## src/rtl/pc_btb_unit_pkg.sv

```systemverilog
// pc_btb_unit_pkg
//   Shared constants and helpers for the fetch PC / BTB block.
//   - ADDR_W_DEF / START_ADDR_DEF : default memory width and reset PC
//   - CTR_MAX_W                   : widest direction counter the helpers handle
//   - weak_taken(width)           : weakly-taken counter init (MSB set, rest 0)
//   - sat_inc_dec(ctr, up, width) : saturating +1/-1 within [0, 2^width-1]
package pc_btb_unit_pkg;

    localparam int ADDR_W_DEF     = 10;
    localparam int START_ADDR_DEF = 0;
    localparam int CTR_MAX_W      = 16;

    localparam int CTR_W_DEF = 2;

    function automatic logic [CTR_MAX_W-1:0] weak_taken(input int unsigned width);
        return CTR_MAX_W'(1) << (width - 1);
    endfunction

    localparam logic [CTR_MAX_W-1:0] WEAK_TAKEN_DEF = weak_taken(CTR_W_DEF);

    function automatic logic [CTR_MAX_W-1:0] sat_inc_dec(input logic [CTR_MAX_W-1:0] ctr,
                                                         input logic                 up,
                                                         input int unsigned          width);
        logic [CTR_MAX_W-1:0] max_v;
        // At width == CTR_MAX_W the shift wraps to 0 and the -1 yields all ones.
        max_v = (CTR_MAX_W'(1) << width) - CTR_MAX_W'(1);
        if (up) return (ctr == max_v) ? ctr : ctr + CTR_MAX_W'(1);
        else    return (ctr == '0)    ? ctr : ctr - CTR_MAX_W'(1);
    endfunction

endpackage

```

## src/rtl/pc_btb_unit_btb_array.sv

```systemverilog
// btb_array
//   Direct-mapped BTB storage: valid/tag/target/direction-counter per entry.
//   Ports:
//     clk_i, rst_i        clock, async active-high reset (clears everything)
//     rd_pc_i             lookup PC; hit_o/taken_o/target_o are combinational
//                         and reflect the stored (pre-update) contents
//     wr_en_i             apply a resolved-branch update this edge
//     wr_pc_i, wr_taken_i, wr_target_i   update payload
//     flush_i             invalidate all entries; wins over wr_en_i
module btb_array
    import pc_btb_unit_pkg::*;
#(
    parameter int ADDR_W = ADDR_W_DEF,
    parameter int DEPTH  = 16,
    parameter int CTR_W  = 2
) (
    input  logic              clk_i,
    input  logic              rst_i,
    input  logic [ADDR_W-1:0] rd_pc_i,
    output logic              hit_o,
    output logic              taken_o,
    output logic [ADDR_W-1:0] target_o,
    input  logic              wr_en_i,
    input  logic [ADDR_W-1:0] wr_pc_i,
    input  logic              wr_taken_i,
    input  logic [ADDR_W-1:0] wr_target_i,
    input  logic              flush_i
);

    localparam int IDX_W = $clog2(DEPTH);
    localparam int TAG_W = ADDR_W - IDX_W;
    localparam logic [CTR_W-1:0] CTR_INIT = CTR_W'(weak_taken(CTR_W));

    logic [DEPTH-1:0]             valid_q, valid_d;
    logic [DEPTH-1:0][TAG_W-1:0]  tag_q,   tag_d;
    logic [DEPTH-1:0][ADDR_W-1:0] tgt_q,   tgt_d;
    logic [DEPTH-1:0][CTR_W-1:0]  ctr_q,   ctr_d;

    logic [IDX_W-1:0] rd_idx, wr_idx;
    logic [TAG_W-1:0] rd_tag, wr_tag;
    logic             wr_hit;

    assign rd_idx = rd_pc_i[IDX_W-1:0];
    assign rd_tag = rd_pc_i[ADDR_W-1:IDX_W];
    assign wr_idx = wr_pc_i[IDX_W-1:0];
    assign wr_tag = wr_pc_i[ADDR_W-1:IDX_W];

    assign hit_o    = valid_q[rd_idx] && (tag_q[rd_idx] == rd_tag);
    assign taken_o  = hit_o && ctr_q[rd_idx][CTR_W-1];
    assign target_o = hit_o ? tgt_q[rd_idx] : '0;

    assign wr_hit = valid_q[wr_idx] && (tag_q[wr_idx] == wr_tag);

    always_comb begin
        valid_d = valid_q;
        tag_d   = tag_q;
        tgt_d   = tgt_q;
        ctr_d   = ctr_q;
        if (flush_i) begin
            // Only valid is cleared; stale tag/target/counter are masked by it.
            valid_d = '0;
        end else if (wr_en_i) begin
            if (wr_hit) begin
                ctr_d[wr_idx] = CTR_W'(sat_inc_dec(CTR_MAX_W'(ctr_q[wr_idx]), wr_taken_i, CTR_W));
                if (wr_taken_i) tgt_d[wr_idx] = wr_target_i;
            end else if (wr_taken_i) begin
                // Taken miss allocates, evicting whatever aliased into this slot.
                valid_d[wr_idx] = 1'b1;
                tag_d[wr_idx]   = wr_tag;
                tgt_d[wr_idx]   = wr_target_i;
                ctr_d[wr_idx]   = CTR_INIT;
            end
        end
    end

    always_ff @(posedge clk_i or posedge rst_i) begin
        if (rst_i) begin
            valid_q <= '0;
            tag_q   <= '0;
            tgt_q   <= '0;
            ctr_q   <= '0;
        end else begin
            valid_q <= valid_d;
            tag_q   <= tag_d;
            tgt_q   <= tgt_d;
            ctr_q   <= ctr_d;
        end
    end

endmodule

```

## src/rtl/pc_btb_unit.sv

```systemverilog
// pc_btb_unit
//   IF-stage fetch PC register with direct-mapped BTB prediction.
//   Next PC priority: redirect > stall > predicted-taken > sequential.
//   Ports:
//     clk_i, rst_i            clock, async active-high reset
//     en_i                    global enable; all state holds when low
//     stall_i                 hold PC
//     redirect_i/_pc_i        recovery PC from EX (overrides stall)
//     upd_valid_i, upd_pc_i, upd_taken_i, upd_target_i   resolved branch
//     flush_btb_i             invalidate all BTB entries
//     pc_o, pc_seq_o          fetch PC and pc+1 (wrapping)
//     pred_hit_o, pred_taken_o, pred_target_o   combinational lookup of pc_o
//     lookup_cnt_o            saturating count of en & !stall cycles
//     mispredict_cnt_o        saturating count of en & redirect cycles
module pc_btb_unit
    import pc_btb_unit_pkg::*;
#(
    parameter int                ADDR_W     = ADDR_W_DEF,
    parameter int                BTB_DEPTH  = 16,
    parameter int                CTR_W      = 2,
    parameter logic [ADDR_W-1:0] START_ADDR = ADDR_W'(START_ADDR_DEF),
    parameter int                PERF_W     = 32
) (
    input  logic              clk_i,
    input  logic              rst_i,
    input  logic              en_i,
    input  logic              stall_i,
    input  logic              redirect_i,
    input  logic [ADDR_W-1:0] redirect_pc_i,
    input  logic              upd_valid_i,
    input  logic [ADDR_W-1:0] upd_pc_i,
    input  logic              upd_taken_i,
    input  logic [ADDR_W-1:0] upd_target_i,
    input  logic              flush_btb_i,
    output logic [ADDR_W-1:0] pc_o,
    output logic [ADDR_W-1:0] pc_seq_o,
    output logic              pred_hit_o,
    output logic              pred_taken_o,
    output logic [ADDR_W-1:0] pred_target_o,
    output logic [PERF_W-1:0] lookup_cnt_o,
    output logic [PERF_W-1:0] mispredict_cnt_o
);

    logic [ADDR_W-1:0] pc_q, pc_d;
    logic [PERF_W-1:0] lookup_cnt_q, lookup_cnt_d;
    logic [PERF_W-1:0] mispred_cnt_q, mispred_cnt_d;

    btb_array #(
        .ADDR_W (ADDR_W),
        .DEPTH  (BTB_DEPTH),
        .CTR_W  (CTR_W)
    ) u_btb (
        .clk_i       (clk_i),
        .rst_i       (rst_i),
        .rd_pc_i     (pc_q),
        .hit_o       (pred_hit_o),
        .taken_o     (pred_taken_o),
        .target_o    (pred_target_o),
        .wr_en_i     (en_i & upd_valid_i),
        .wr_pc_i     (upd_pc_i),
        .wr_taken_i  (upd_taken_i),
        .wr_target_i (upd_target_i),
        .flush_i     (en_i & flush_btb_i)
    );

    assign pc_o             = pc_q;
    assign pc_seq_o         = pc_q + ADDR_W'(1);
    assign lookup_cnt_o     = lookup_cnt_q;
    assign mispredict_cnt_o = mispred_cnt_q;

    always_comb begin
        pc_d          = pc_q;
        lookup_cnt_d  = lookup_cnt_q;
        mispred_cnt_d = mispred_cnt_q;
        if (en_i) begin
            if (redirect_i)        pc_d = redirect_pc_i;
            else if (stall_i)      pc_d = pc_q;
            else if (pred_taken_o) pc_d = pred_target_o;
            else                   pc_d = pc_seq_o;

            if (!stall_i && (lookup_cnt_q != '1))
                lookup_cnt_d = lookup_cnt_q + PERF_W'(1);
            if (redirect_i && (mispred_cnt_q != '1))
                mispred_cnt_d = mispred_cnt_q + PERF_W'(1);
        end
    end

    always_ff @(posedge clk_i or posedge rst_i) begin
        if (rst_i) begin
            pc_q          <= START_ADDR;
            lookup_cnt_q  <= '0;
            mispred_cnt_q <= '0;
        end else begin
            pc_q          <= pc_d;
            lookup_cnt_q  <= lookup_cnt_d;
            mispred_cnt_q <= mispred_cnt_d;
        end
    end

endmodule

```

## config.mk

```make
export PLATFORM = ihp-sg13g2
export DESIGN_NAME = pc_btb_unit
export DESIGN_NICKNAME = d
export VERILOG_FILES = /design/src/rtl/pc_btb_unit_pkg.sv /design/src/rtl/pc_btb_unit_btb_array.sv /design/src/rtl/pc_btb_unit.sv
export SDC_FILE = /design/constraint.sdc
export NUM_CORES = 1
export LEC_CHECK = 0
export BUFFER_PORTS_ARGS = -buffer_cell sg13g2_buf_2
export CORE_ASPECT_RATIO = 1.25
export CORE_MARGIN = 24
export CORE_UTILIZATION = 43
export CTS_BUF_LIST = sg13g2_buf_8
export DETAILED_ROUTE_END_ITERATION = 16
export GPL_TIMING_DRIVEN = 0
export MAX_ROUTING_LAYER = Metal4
export PLACE_DENSITY_LB_ADDON = 0.08
export RECOVER_POWER = 100
export SYNTH_ARGS = -nofsm -noshare
export SYNTH_HDL_FRONTEND = slang
export SYNTH_SLANG_ARGS = --single-unit
```

## constraint.sdc

```tcl
create_clock -name clk_i -period 28.6 [get_ports clk_i]
set_input_delay 8.58 -clock clk_i [delete_from_list [all_inputs] [get_ports clk_i]]
set_output_delay 8.58 -clock clk_i [all_outputs]
set_load 0.02 [all_outputs]
```

==> results of run 1 <==
## per-layer routing
layer	routed length, um	part of all wire, %	track usage [%]
Metal5	0	0	-
Metal4	4080	4.5	0.957
Metal2	46100	51	24.2
Metal3	40700	45	16.2
## logic make-up (layout without fill, tap and decap cells)
group	Yosys count	count (layout)	share of synthesized area (%)
mux	417	417	25.6
simple gates	397	397	9.67
flops	378	378	50.7
buf+inv	218	551	6.88
compound gates	148	148	4.07
xor+xnor	79	79	3.14
## flip-flops by register name, summed over array words and instances, names as in the netlist
name / cells
lookup_cnt_o: 32
mispredict_cnt_o: 32
pc_o: 10
u_btb.ctr_q: 32
u_btb.tag_q: 96
u_btb.tgt_q: 160
u_btb.valid_q: 16
## synthesized netlist by cell type
cell type	n	area [sq um]
a221oi_1	14	203
a21oi_1	36	327
xnor2_1	50	726
buf_16	9	408
buf_8	25	590
a21o_1	5	63.5
nor2_1	101	733
nand2_2	1	10.9
nor3_2	5	81.6
and3_1	19	241
or3_1	1	12.7
dfrbpq_1	378	18500
inv_2	3	21.8
nor3_1	18	163
mux4_1	89	3390
nand3_1	31	281
or4_1	4	58.1
mux2_1	328	5950
inv_1	40	218
nand2_1	75	544
nand4_1	15	163
or2_1	23	209
inv_4	1	10.9
nand3b_1	5	63.5
nor4_2	2	43.5
buf_2	41	372
a22oi_1	29	315
xor2_1	29	421
nand2b_1	42	381
nor2_2	1	10.9
buf_1	75	544
o21ai_1	64	581
and4_1	6	87.1
and2_1	31	281
nor2b_1	10	90.7
nor4_1	7	76.2
buf_4	24	348
## final cells by class
| cell class | instances | area, sq um |
|---|---|---|
| inverters | 44 | 249 |
| clock inverters | 2 | 16.3 |
| clock buffers | 57 | 1340 |
| multi-input cells | 1041 | 15500 |
| flip-flops and latches | 378 | 18500 |
| plain buffers | 174 | 1730 |
| repair buffers | 274 | 2030 |
| fillers | 4760 | 44400 |
## layout by cell type, fill, tap and decap left out, drive strengths merged, types with 4 or more instances in the layout
cell type  count
xnor2         50
nor4           9
mux2         328
a21oi         36
and2          31
o21ai         64
inv           46
nand2         76
or2           23
nand3         31
xor2          29
nand4         15
or4            4
mux4          89
and3          19
nand3b         5
buf          501
a22oi         29
nor2b         10
and4           6
nor3          23
nor2         102
dfrbpq       378
a221oi        14
nand2b        42
a21o           5
## critical path: cells and delay by family (launching register included)
| kind | cells | cell delay (ns) |
|---|---|---|
| flip-flops | 1 | 0.20 |
| buffers and inverters | 11 | 2.67 |
| multiplexers | 1 | 0.32 |
| AO/OA/AOI/OAI | 1 | 0.51 |
| AND/OR/NAND/NOR | 1 | 0.11 |
## power by group
group          total (uW)  internal (uW)  switching [uW]
combinational         209            102             107
sequential            783            764            18.3
clock                 284            147             135
total                1280           1010             260
## worst paths after layout
kind / from / endpoint / cells past startpoint
min in group asynchronous: rst_i / u_btb.tgt_q[63] / 3
max reg2reg: pc_o[0] / pc_o[1] / 14
max: pc_o[0] / pred_target_o[7] / 14
min reg2reg: lookup_cnt_o[6] / lookup_cnt_o[6] / 1
max in group asynchronous: rst_i / mispredict_cnt_o[15] / 7
min: lookup_cnt_o[6] / lookup_cnt_o[6] / 1
## stage by stage
stage | area (sq um) | hold WS [ns] | worst slack [ns]
global route | 39400 | 0.301 | 15.64
floorplan | 36500 | 0.270 | 13.45
global placement | 37500 | 0.280 | 10.62
CTS | 40100 | 0.293 | 16.04
detailed placement | 38700 | 0.282 | 16.42
finish | 39400 | 0.289 | 15.88
==> flow_metrics.tcl, run 1 <==
set metrics [dict create \
    ctsHoldBuffers 0 \
    numPortBuffers 110 \
    dp_hpwl_mm 71.4 \
    wl_per_cell_um 46.1 \
    antenna_found_initial 1 \
    drcViolationCount 0 \
    drv_fanout 0 \
    reg2reg_slack_ns 24.57 \
    cts_max_level 3 \
    die_w_um 309 \
    syn-cell-area_sq_mm 0.0365 \
    gp_congestion 0.615 \
    fin_nets 2008 \
    leakage_uw 2.99 \
    crit_path_start_kind "register" \
    drt_iter0_markers 758 \
    grt_pass1_wl_mm 128 \
    rows 85 \
    syn_area_per_cell_sq_um 22.3 \
    cp_max_fo 8 \
    fin_crit_sh_pct 44.5 \
    rsz0062_at_grt "false" \
    critical_path.cell_chain "buf_8, buf_1, buf_1, buf_1, buf_1, buf_1, buf_1, buf_1, buf_1, buf_1, mux4_1, a221oi_1, nor2_1, buf_1" \
    start_util_pct 43.6 \
    diodes 0 \
    synthCells 1637 \
    die-area_sq_mm 0.115 \
    cp-end-kind "output pin" \
    hold_viol_final 0 \
    fin_cells 1970 \
    grt_overflow 0 \
    cts_buffers 57 \
    first_global_vias 14900 \
    clock_skew_ns 0.0181 \
    worstMarginPinSlew_ns 0.598 \
    floorplan.die.height_um 374 \
    postCtsSetupRepairBufs 0 \
    setup_viol 0 \
    drt_first_pass_iters 4 \
    ys_warn_count 1 \
    vias_per_cell 7.17 \
    grt_max_degree 9 \
    relSlewSlack_pct 76.2 \
    ant_nets 0 \
    syn_nets 1675 \
    cts_resized 0 \
    fin_util_pct 47.0 \
    yosysSeqAreaShare_pct 50.7 \
    wl_mm 90.9 \
    ios 134 \
    crit_top_cell "buf_1" \
    num_tap_cells 0 \
    tns_ns 0 \
    criticalPathCategory "reg -> out" \
    drive_gt1_share_pct 6.70 \
    synth.distinct_cells 37 \
    cts_buffer_depth 3 \
    finalMaxSlewViolations 0 \
    fmax_ghz 0.0786 \
    area_growth_pct 7.73 \
    fp.coreArea_sq_mm 0.0837 \
    cts_sinks 378 \
    ys_ff_latch 378 \
    outcome "completed" \
    post-route-min-period_ns 12.72 \
    powerDensity_mw_per_mm2 32.4 \
    required_ns 20.02 \
    vias 14100 \
    p_total_uw 1280 \
    critPathArrivalTime_ns 4.14 \
    dp.cells 1911 \
    maxCapViolCount 0 \
    insertion_delay_ns 0.32 \
    min_path_type "reg -> reg" \
    ir_drop_uv 597 \
    grt_usage_pct 14.0 \
    cp_slowest_stage_delay_ns 0.51 \
    clk_pin_slew_ns 0.03 \
    cts_tree "done" \
    cts_root_buffer "buf_8" \
    crit_path_top_delay_cell "a221oi_1" \
]
Note: power is estimated with default switching activity, not from simulation.
==> run 2, diff against run 1 <==
--- a/config.mk
+++ b/config.mk
@@ -5,6 +5,7 @@
 export SDC_FILE = /design/constraint.sdc
 export NUM_CORES = 1
 export LEC_CHECK = 0
+export ABC_AREA = 1
 export BUFFER_PORTS_ARGS = -buffer_cell sg13g2_buf_2
 export CORE_ASPECT_RATIO = 1.25
 export CORE_MARGIN = 24
==> constraint.sdc (replaced) <==
create_clock -name clk_i -period 12.5 [get_ports clk_i]
set_input_delay 3.75 -clock clk_i [delete_from_list [all_inputs] [get_ports clk_i]]
set_output_delay 3.75 -clock clk_i [all_outputs]
set_load 0.02 [all_outputs]
==> flow_metrics.tcl, run 2 <==
set metrics [dict create \
    ant_nets 0 \
    drcViolationCount 0 \
    dp.cells 2656 \
    cp_slowest_stage_delay_ns 0.30 \
    drv_fanout 0 \
    cts_root_buffer "buf_8" \
    cp_max_fo 8 \
    synth_top_area_share_pct 52.3 \
    cts_resized 0 \
    gp_congestion 0.698 \
    reg_top3 "u_btb.tgt_q x160, u_btb.tag_q x96" \
    area_growth_pct 11.2 \
    worstMarginPinSlew_ns 0.391 \
    insertion_delay_ns 0.32 \
    ios 134 \
    cts_tree "done" \
    drt_first_pass_iters 5 \
    top_register "u_btb.tgt_q" \
    fin_crit_sh_pct 61.3 \
    drive_gt1_share_pct 5.31 \
    vias_per_cell 6.87 \
    nFillCells 4953 \
    cts_sinks 378 \
    start_util_pct 43.5 \
    syn-cell-area_sq_mm 0.0354 \
    min_path_type "reg -> reg" \
    cts_buffer_depth 3 \
    crit_path_top_delay_cell "buf_1" \
    postLayoutSetupSlackWorst_ns 4.84 \
    floorplan.die.height_um 369 \
    syn_area_per_cell_sq_um 15.4 \
    powerDensity_mw_per_mm2 73.4 \
    die-area_sq_mm 0.112 \
    cts_max_level 3 \
    critPathTopFamily "buffers and inverters" \
    num_tap_cells 0 \
    post-route-min-period_ns 7.66 \
    outcome "completed" \
    wl_mm 103 \
    final_common_cell "buf_1" \
    layout_common_cells "buf_1, nand2_1, dfrbpq_1" \
    diodes 0 \
    tns_ns 0 \
    criticalPathCategory "reg -> out" \
    crit_top_cell "buf_1" \
    cts_buffers 57 \
    ir_drop_uv 3820 \
    leakage_uw 2.77 \
    grt_max_degree 9 \
    drt_iter0_markers 1409 \
    crit_path_start_kind "register" \
    antenna_found_initial 0 \
    rsz0062_at_grt "false" \
    fmax_ghz 0.131 \
    largest_register_ffs 160 \
    grt_pass1_wl_mm 147 \
    wl_per_cell_um 37.9 \
    fin_nets 2753 \
    first_global_vias 18400 \
    synthCells 2296 \
    ys_warn_count 1 \
    synth.distinct_cells 34 \
    die_w_um 305 \
    synth_largest_area_cell "dfrbpq_1" \
    syn_nets 2334 \
    rows 84 \
    ys_ff_latch 378 \
    required_ns 8.75 \
    clk_pin_slew_ns 0.04 \
    critPathArrivalTime_ns 3.91 \
    fin_util_pct 48.4 \
    relSlewSlack_pct 84.4 \
    fin_cells 2714 \
    yosys-top-cells-area "dfrbpq_1, nand2_1, o21ai_1, nand3_1, nand2b_1" \
    maxCapViolCount 0 \
    reg2reg_slack_ns 8.38 \
    critical_path.cell_chain "buf_1, buf_1, inv_1, nor2_1, buf_2, buf_1, buf_1, buf_1, buf_1, buf_1, nand2_1, a21oi_1, a21oi_1, xnor2_1, nand3_1, nor2_1, nand2_1, buf_1, buf_1, inv_1, buf_1, buf_2" \
    setup_viol 0 \
    grt_overflow 0 \
    hold_viol_final 0 \
    postCtsSetupRepairBufs 0 \
    grt_usage_pct 16.0 \
    dp_slack_ns 5.39 \
    vias 18600 \
    synth_top_flop_cell "dfrbpq_1" \
    ctsHoldBuffers 0 \
    cp-end-kind "output pin" \
    post-synth-top-count-cell "nand2_1" \
    numPortBuffers 130 \
    clock_skew_ns 0.0157 \
    finalMaxSlewViolations 0 \
    dp_hpwl_mm 81.9 \
    crit_buf_inv 14 \
    synth_commonest_cells "nand2_1, dfrbpq_1, o21ai_1" \
    fp.coreArea_sq_mm 0.0814 \
    yosysSeqAreaShare_pct 52.3 \
]
## run 2: cell types whose count changed after synthesis, sizes merged, moves of 23 or more
cell	delta
nand2	+414
mux2	-324
o21ai	+280
nand3	+166
a21oi	+95
nand2b	+91
mux4	-89
a22oi	+70
inv	+51
nor2	-31
buf	+26
or2	-23
## run 2: worst register-to-register path: stages (launching register included)
cell and delay (ns):
dfrbpq_1 0.18, buf_1 0.17, buf_1 0.29, inv_1 0.15, nor2_1 0.08, buf_2 0.09, buf_1 0.21, buf_1 0.23
buf_1 0.30, buf_1 0.20, buf_1 0.27, nand2_1 0.10, a21oi_1 0.09, a21oi_1 0.22, xnor2_1 0.12, nand3_1 0.12
nor2_1 0.12, nand2_1 0.07, buf_1 0.09, buf_1 0.16, inv_1 0.10, buf_1 0.12, buf_1 0.18, a21oi_1 0.10
a21o_1 0.12, o21ai_1 0.08
## run 2: power by group
group          internal, uW  switching (uW)  total, uW
sequential             1760            46.3       1800
clock                   338             315        655
combinational           138             295        433
## run 2: worst paths after layout
kind,startpoint,to,depth (start not counted)
hold reg to reg,u_btb.tgt_q[97],u_btb.tgt_q[97],2
min in group asynchronous,rst_i,u_btb.ctr_q[9],4
setup reg to reg,pc_o[1],pc_o[3],25
hold / removal,u_btb.tgt_q[97],u_btb.tgt_q[97],2
setup / recovery,pc_o[1],pred_taken_o,22
max in group asynchronous,rst_i,u_btb.tag_q[36],7
## run 2: area by class of cell
cell class / instances / area [sq um] / area share (%)
Sequential cell: 378 / 18500 / 47.0
Multi-Input combinational cell: 1623 / 14500 / 36.9
Timing Repair Buffer: 360 / 2680 / 6.81
Buffer: 200 / 1760 / 4.46
Clock buffer: 57 / 1340 / 3.41
Inverter: 95 / 519 / 1.32
Clock inverter: 1 / 18.1 / 0.0461
## run 2: through the flow
stage	hold slack, ns	power [uW]	cell area [sq um]
after CTS	0.289	2890	39600
after global placement	0.275	2260	36600
after global routing	0.300	2980	39400
after floorplan	0.266	2090	35400
final	0.287	2890	39400
after detailed placement	0.279	2250	38300
## run 2: layer usage
layer | share of wire [%] | vias up | GRT usage, % | wire [um]
Metal1 | - | 8923 | - | -
Metal2 | 47 | 8915 | 27.1 | 48700
Metal3 | 45 | 795 | 18.6 | 46300
Metal4 | 7.5 | 0 | 1.63 | 7730
Metal5 | 0 | - | - | 0
## run 2: cell families (layout without fill, tap and decap cells)
| group | count (synthesis) | in the layout | synth area share [%] |
|---|---|---|---|
| AOI/OAI and AO/OA | 594 | 594 | 16.0 |
| xor gates and xnor gates | 69 | 69 | 2.83 |
| buffers and inverters | 295 | 713 | 6.67 |
| DFF | 378 | 378 | 52.3 |
| muxes | 4 | 4 | 0.205 |
| and+or+nand+nor | 956 | 956 | 22.1 |
==> run 3, diff against run 2 <==
--- a/config.mk
+++ b/config.mk
@@ -5,7 +5,7 @@
 export SDC_FILE = /design/constraint.sdc
 export NUM_CORES = 1
 export LEC_CHECK = 0
-export ABC_AREA = 1
+export ABC_AREA = 0
 export BUFFER_PORTS_ARGS = -buffer_cell sg13g2_buf_2
 export CORE_ASPECT_RATIO = 1.25
 export CORE_MARGIN = 24
==> constraint.sdc (replaced) <==
create_clock -name clk_i -period 7.76 [get_ports clk_i]
set_input_delay 2.328 -clock clk_i [delete_from_list [all_inputs] [get_ports clk_i]]
set_output_delay 2.328 -clock clk_i [all_outputs]
set_load 0.02 [all_outputs]
==> flow_metrics.tcl, run 3 (synthesis gave the netlist of run 1 again) <==
set metrics [dict create \
    rows 85 \
    powerDensity_mw_per_mm2 120 \
    outcome "completed" \
    area_growth_pct 7.55 \
    drcViolationCount 0 \
    fmax_ghz 0.154 \
    setup_viol 0 \
    cts_tree "done" \
    tns_ns 0 \
    worstMarginPinSlew_ns 0.531 \
    drive_gt1_share_pct 6.44 \
    reg2regPathDepth 14 \
    vias_per_cell 7.18 \
    ctsHoldBuffers 0 \
    critPathArrivalTime_ns 4.17 \
    ir_drop_uv 4840 \
    min_path_type "reg -> reg" \
    hold_viol_final 0 \
    rsz0062_at_grt "false" \
    ios 134 \
    antenna_found_initial 0 \
    first_global_vias 15000 \
    clock_skew_ns 0.0146 \
    final_common_cell "buf_1" \
    start_util_pct 43.6 \
    wl_mm 91.9 \
    hold_start "lookup_cnt_o[6]" \
    required_ns 5.43 \
    postCtsSetupRepairBufs 0 \
    reg_top3 "u_btb.tgt_q x160, u_btb.tag_q x96" \
    finalMaxSlewViolations 0 \
    die-area_sq_mm 0.115 \
    top_register "u_btb.tgt_q" \
    insertion_delay_ns 0.32 \
    maxCapViolCount 0 \
    relSlewSlack_pct 78.8 \
    gp_congestion 0.612 \
    num_tap_cells 0 \
    criticalPathCategory "reg -> out" \
    largest_register_ffs 160 \
    diodes 0 \
    cts_buffer_depth 3 \
    min_to "lookup_cnt_o[6]" \
    drt_first_pass_iters 4 \
    ant_nets 0 \
    wl_per_cell_um 46.6 \
    cp_max_fo 8 \
    die_w_um 309 \
    grt_overflow 0 \
    cp-end-kind "output pin" \
    cts_resized 0 \
    floorplan.die.height_um 374 \
    leakage_uw 2.99 \
    grt_usage_pct 14.2 \
    post-route-min-period_ns 6.50 \
    numPortBuffers 110 \
    cts_sinks 378 \
    cts_root_buffer "buf_8" \
    cts_max_level 3 \
    crit_path_start_kind "register" \
    vias 14200 \
    grt_pass1_wl_mm 130 \
    drt_iter0_markers 788 \
    clk_pin_slew_ns 0.03 \
    reg2reg_slack_ns 3.64 \
    grt_max_degree 9 \
    fin_crit_sh_pct 83.8 \
    drv_fanout 0 \
    dp.cells 1913 \
    reg2reg_to "pc_o[1]" \
    fin_nets 2010 \
    fin_cells 1972 \
    fp.coreArea_sq_mm 0.0837 \
    p_total_uw 4700 \
    layout_common_cells "buf_1, dfrbpq_1, mux2_1" \
    dp_hpwl_mm 71.5 \
    hold_depth 1 \
    cts_buffers 57 \
    r2r-start "pc_o[0]" \
]
[run 3: worst max-delay path by stage]
stage,to,from
CTS,pred_target_o[5],pc_o[0]
global route,pred_target_o[5],pc_o[0]
floorplan,lookup_cnt_o[0],rst_i
finish,pred_target_o[1],pc_o[0]
detailed placement,pred_target_o[5],pc_o[0]
global placement,u_btb.ctr_q[28],rst_i
[run 3: worst max-delay path: stages (launching register included)]
cell and delay, ns:
dfrbpq_1 0.18, buf_1 0.14, buf_1 0.38, buf_1 0.23
buf_1 0.39, buf_1 0.19, buf_1 0.25, buf_1 0.26
buf_1 0.35, buf_1 0.24, buf_1 0.31, mux4_1 0.33
a221oi_1 0.35, nor2_1 0.09, buf_1 0.14
[run 3: layer usage]
layer   up-vias  global-route usage [%]  part of all wire (%)  wire length (um)
Metal1     6863                       -                     -                 -
Metal2     6993                    24.8                    51             46800
Metal3      296                    16.7                    45             41700
Metal4        0                   0.480                   3.6              3320
Metal5        -                       -                     0                 0
[run 3: cell type report]
cell class | instances | area (sq um)
fillers | 4744 | 44400
flip-flops and latches | 378 | 18500
multi-input cells | 1041 | 15500
repair buffers | 276 | 2040
plain buffers | 174 | 1660
clock buffers | 57 | 1340
inverters | 44 | 247
clock inverters | 2 | 18.1
[run 3: power breakdown]
part,internal [uW],total [uW],switching [uW]
sequential,2820,2890,68.4
combinational,369,765,396
clock,544,1050,506
[run 3: per-stage QoR]
stage	setup WS (ns)	hold slack (ns)	utilization [%]	cell area (sq um)
after global placement	0.415	0.280	44.8	37500
final	1.26	0.288	46.9	39300
after detailed placement	1.84	0.282	46.3	38700
after CTS	1.47	0.292	47.9	40100
after floorplan	2.02	0.270	-	36500
after global routing	1.04	0.305	46.9	39300
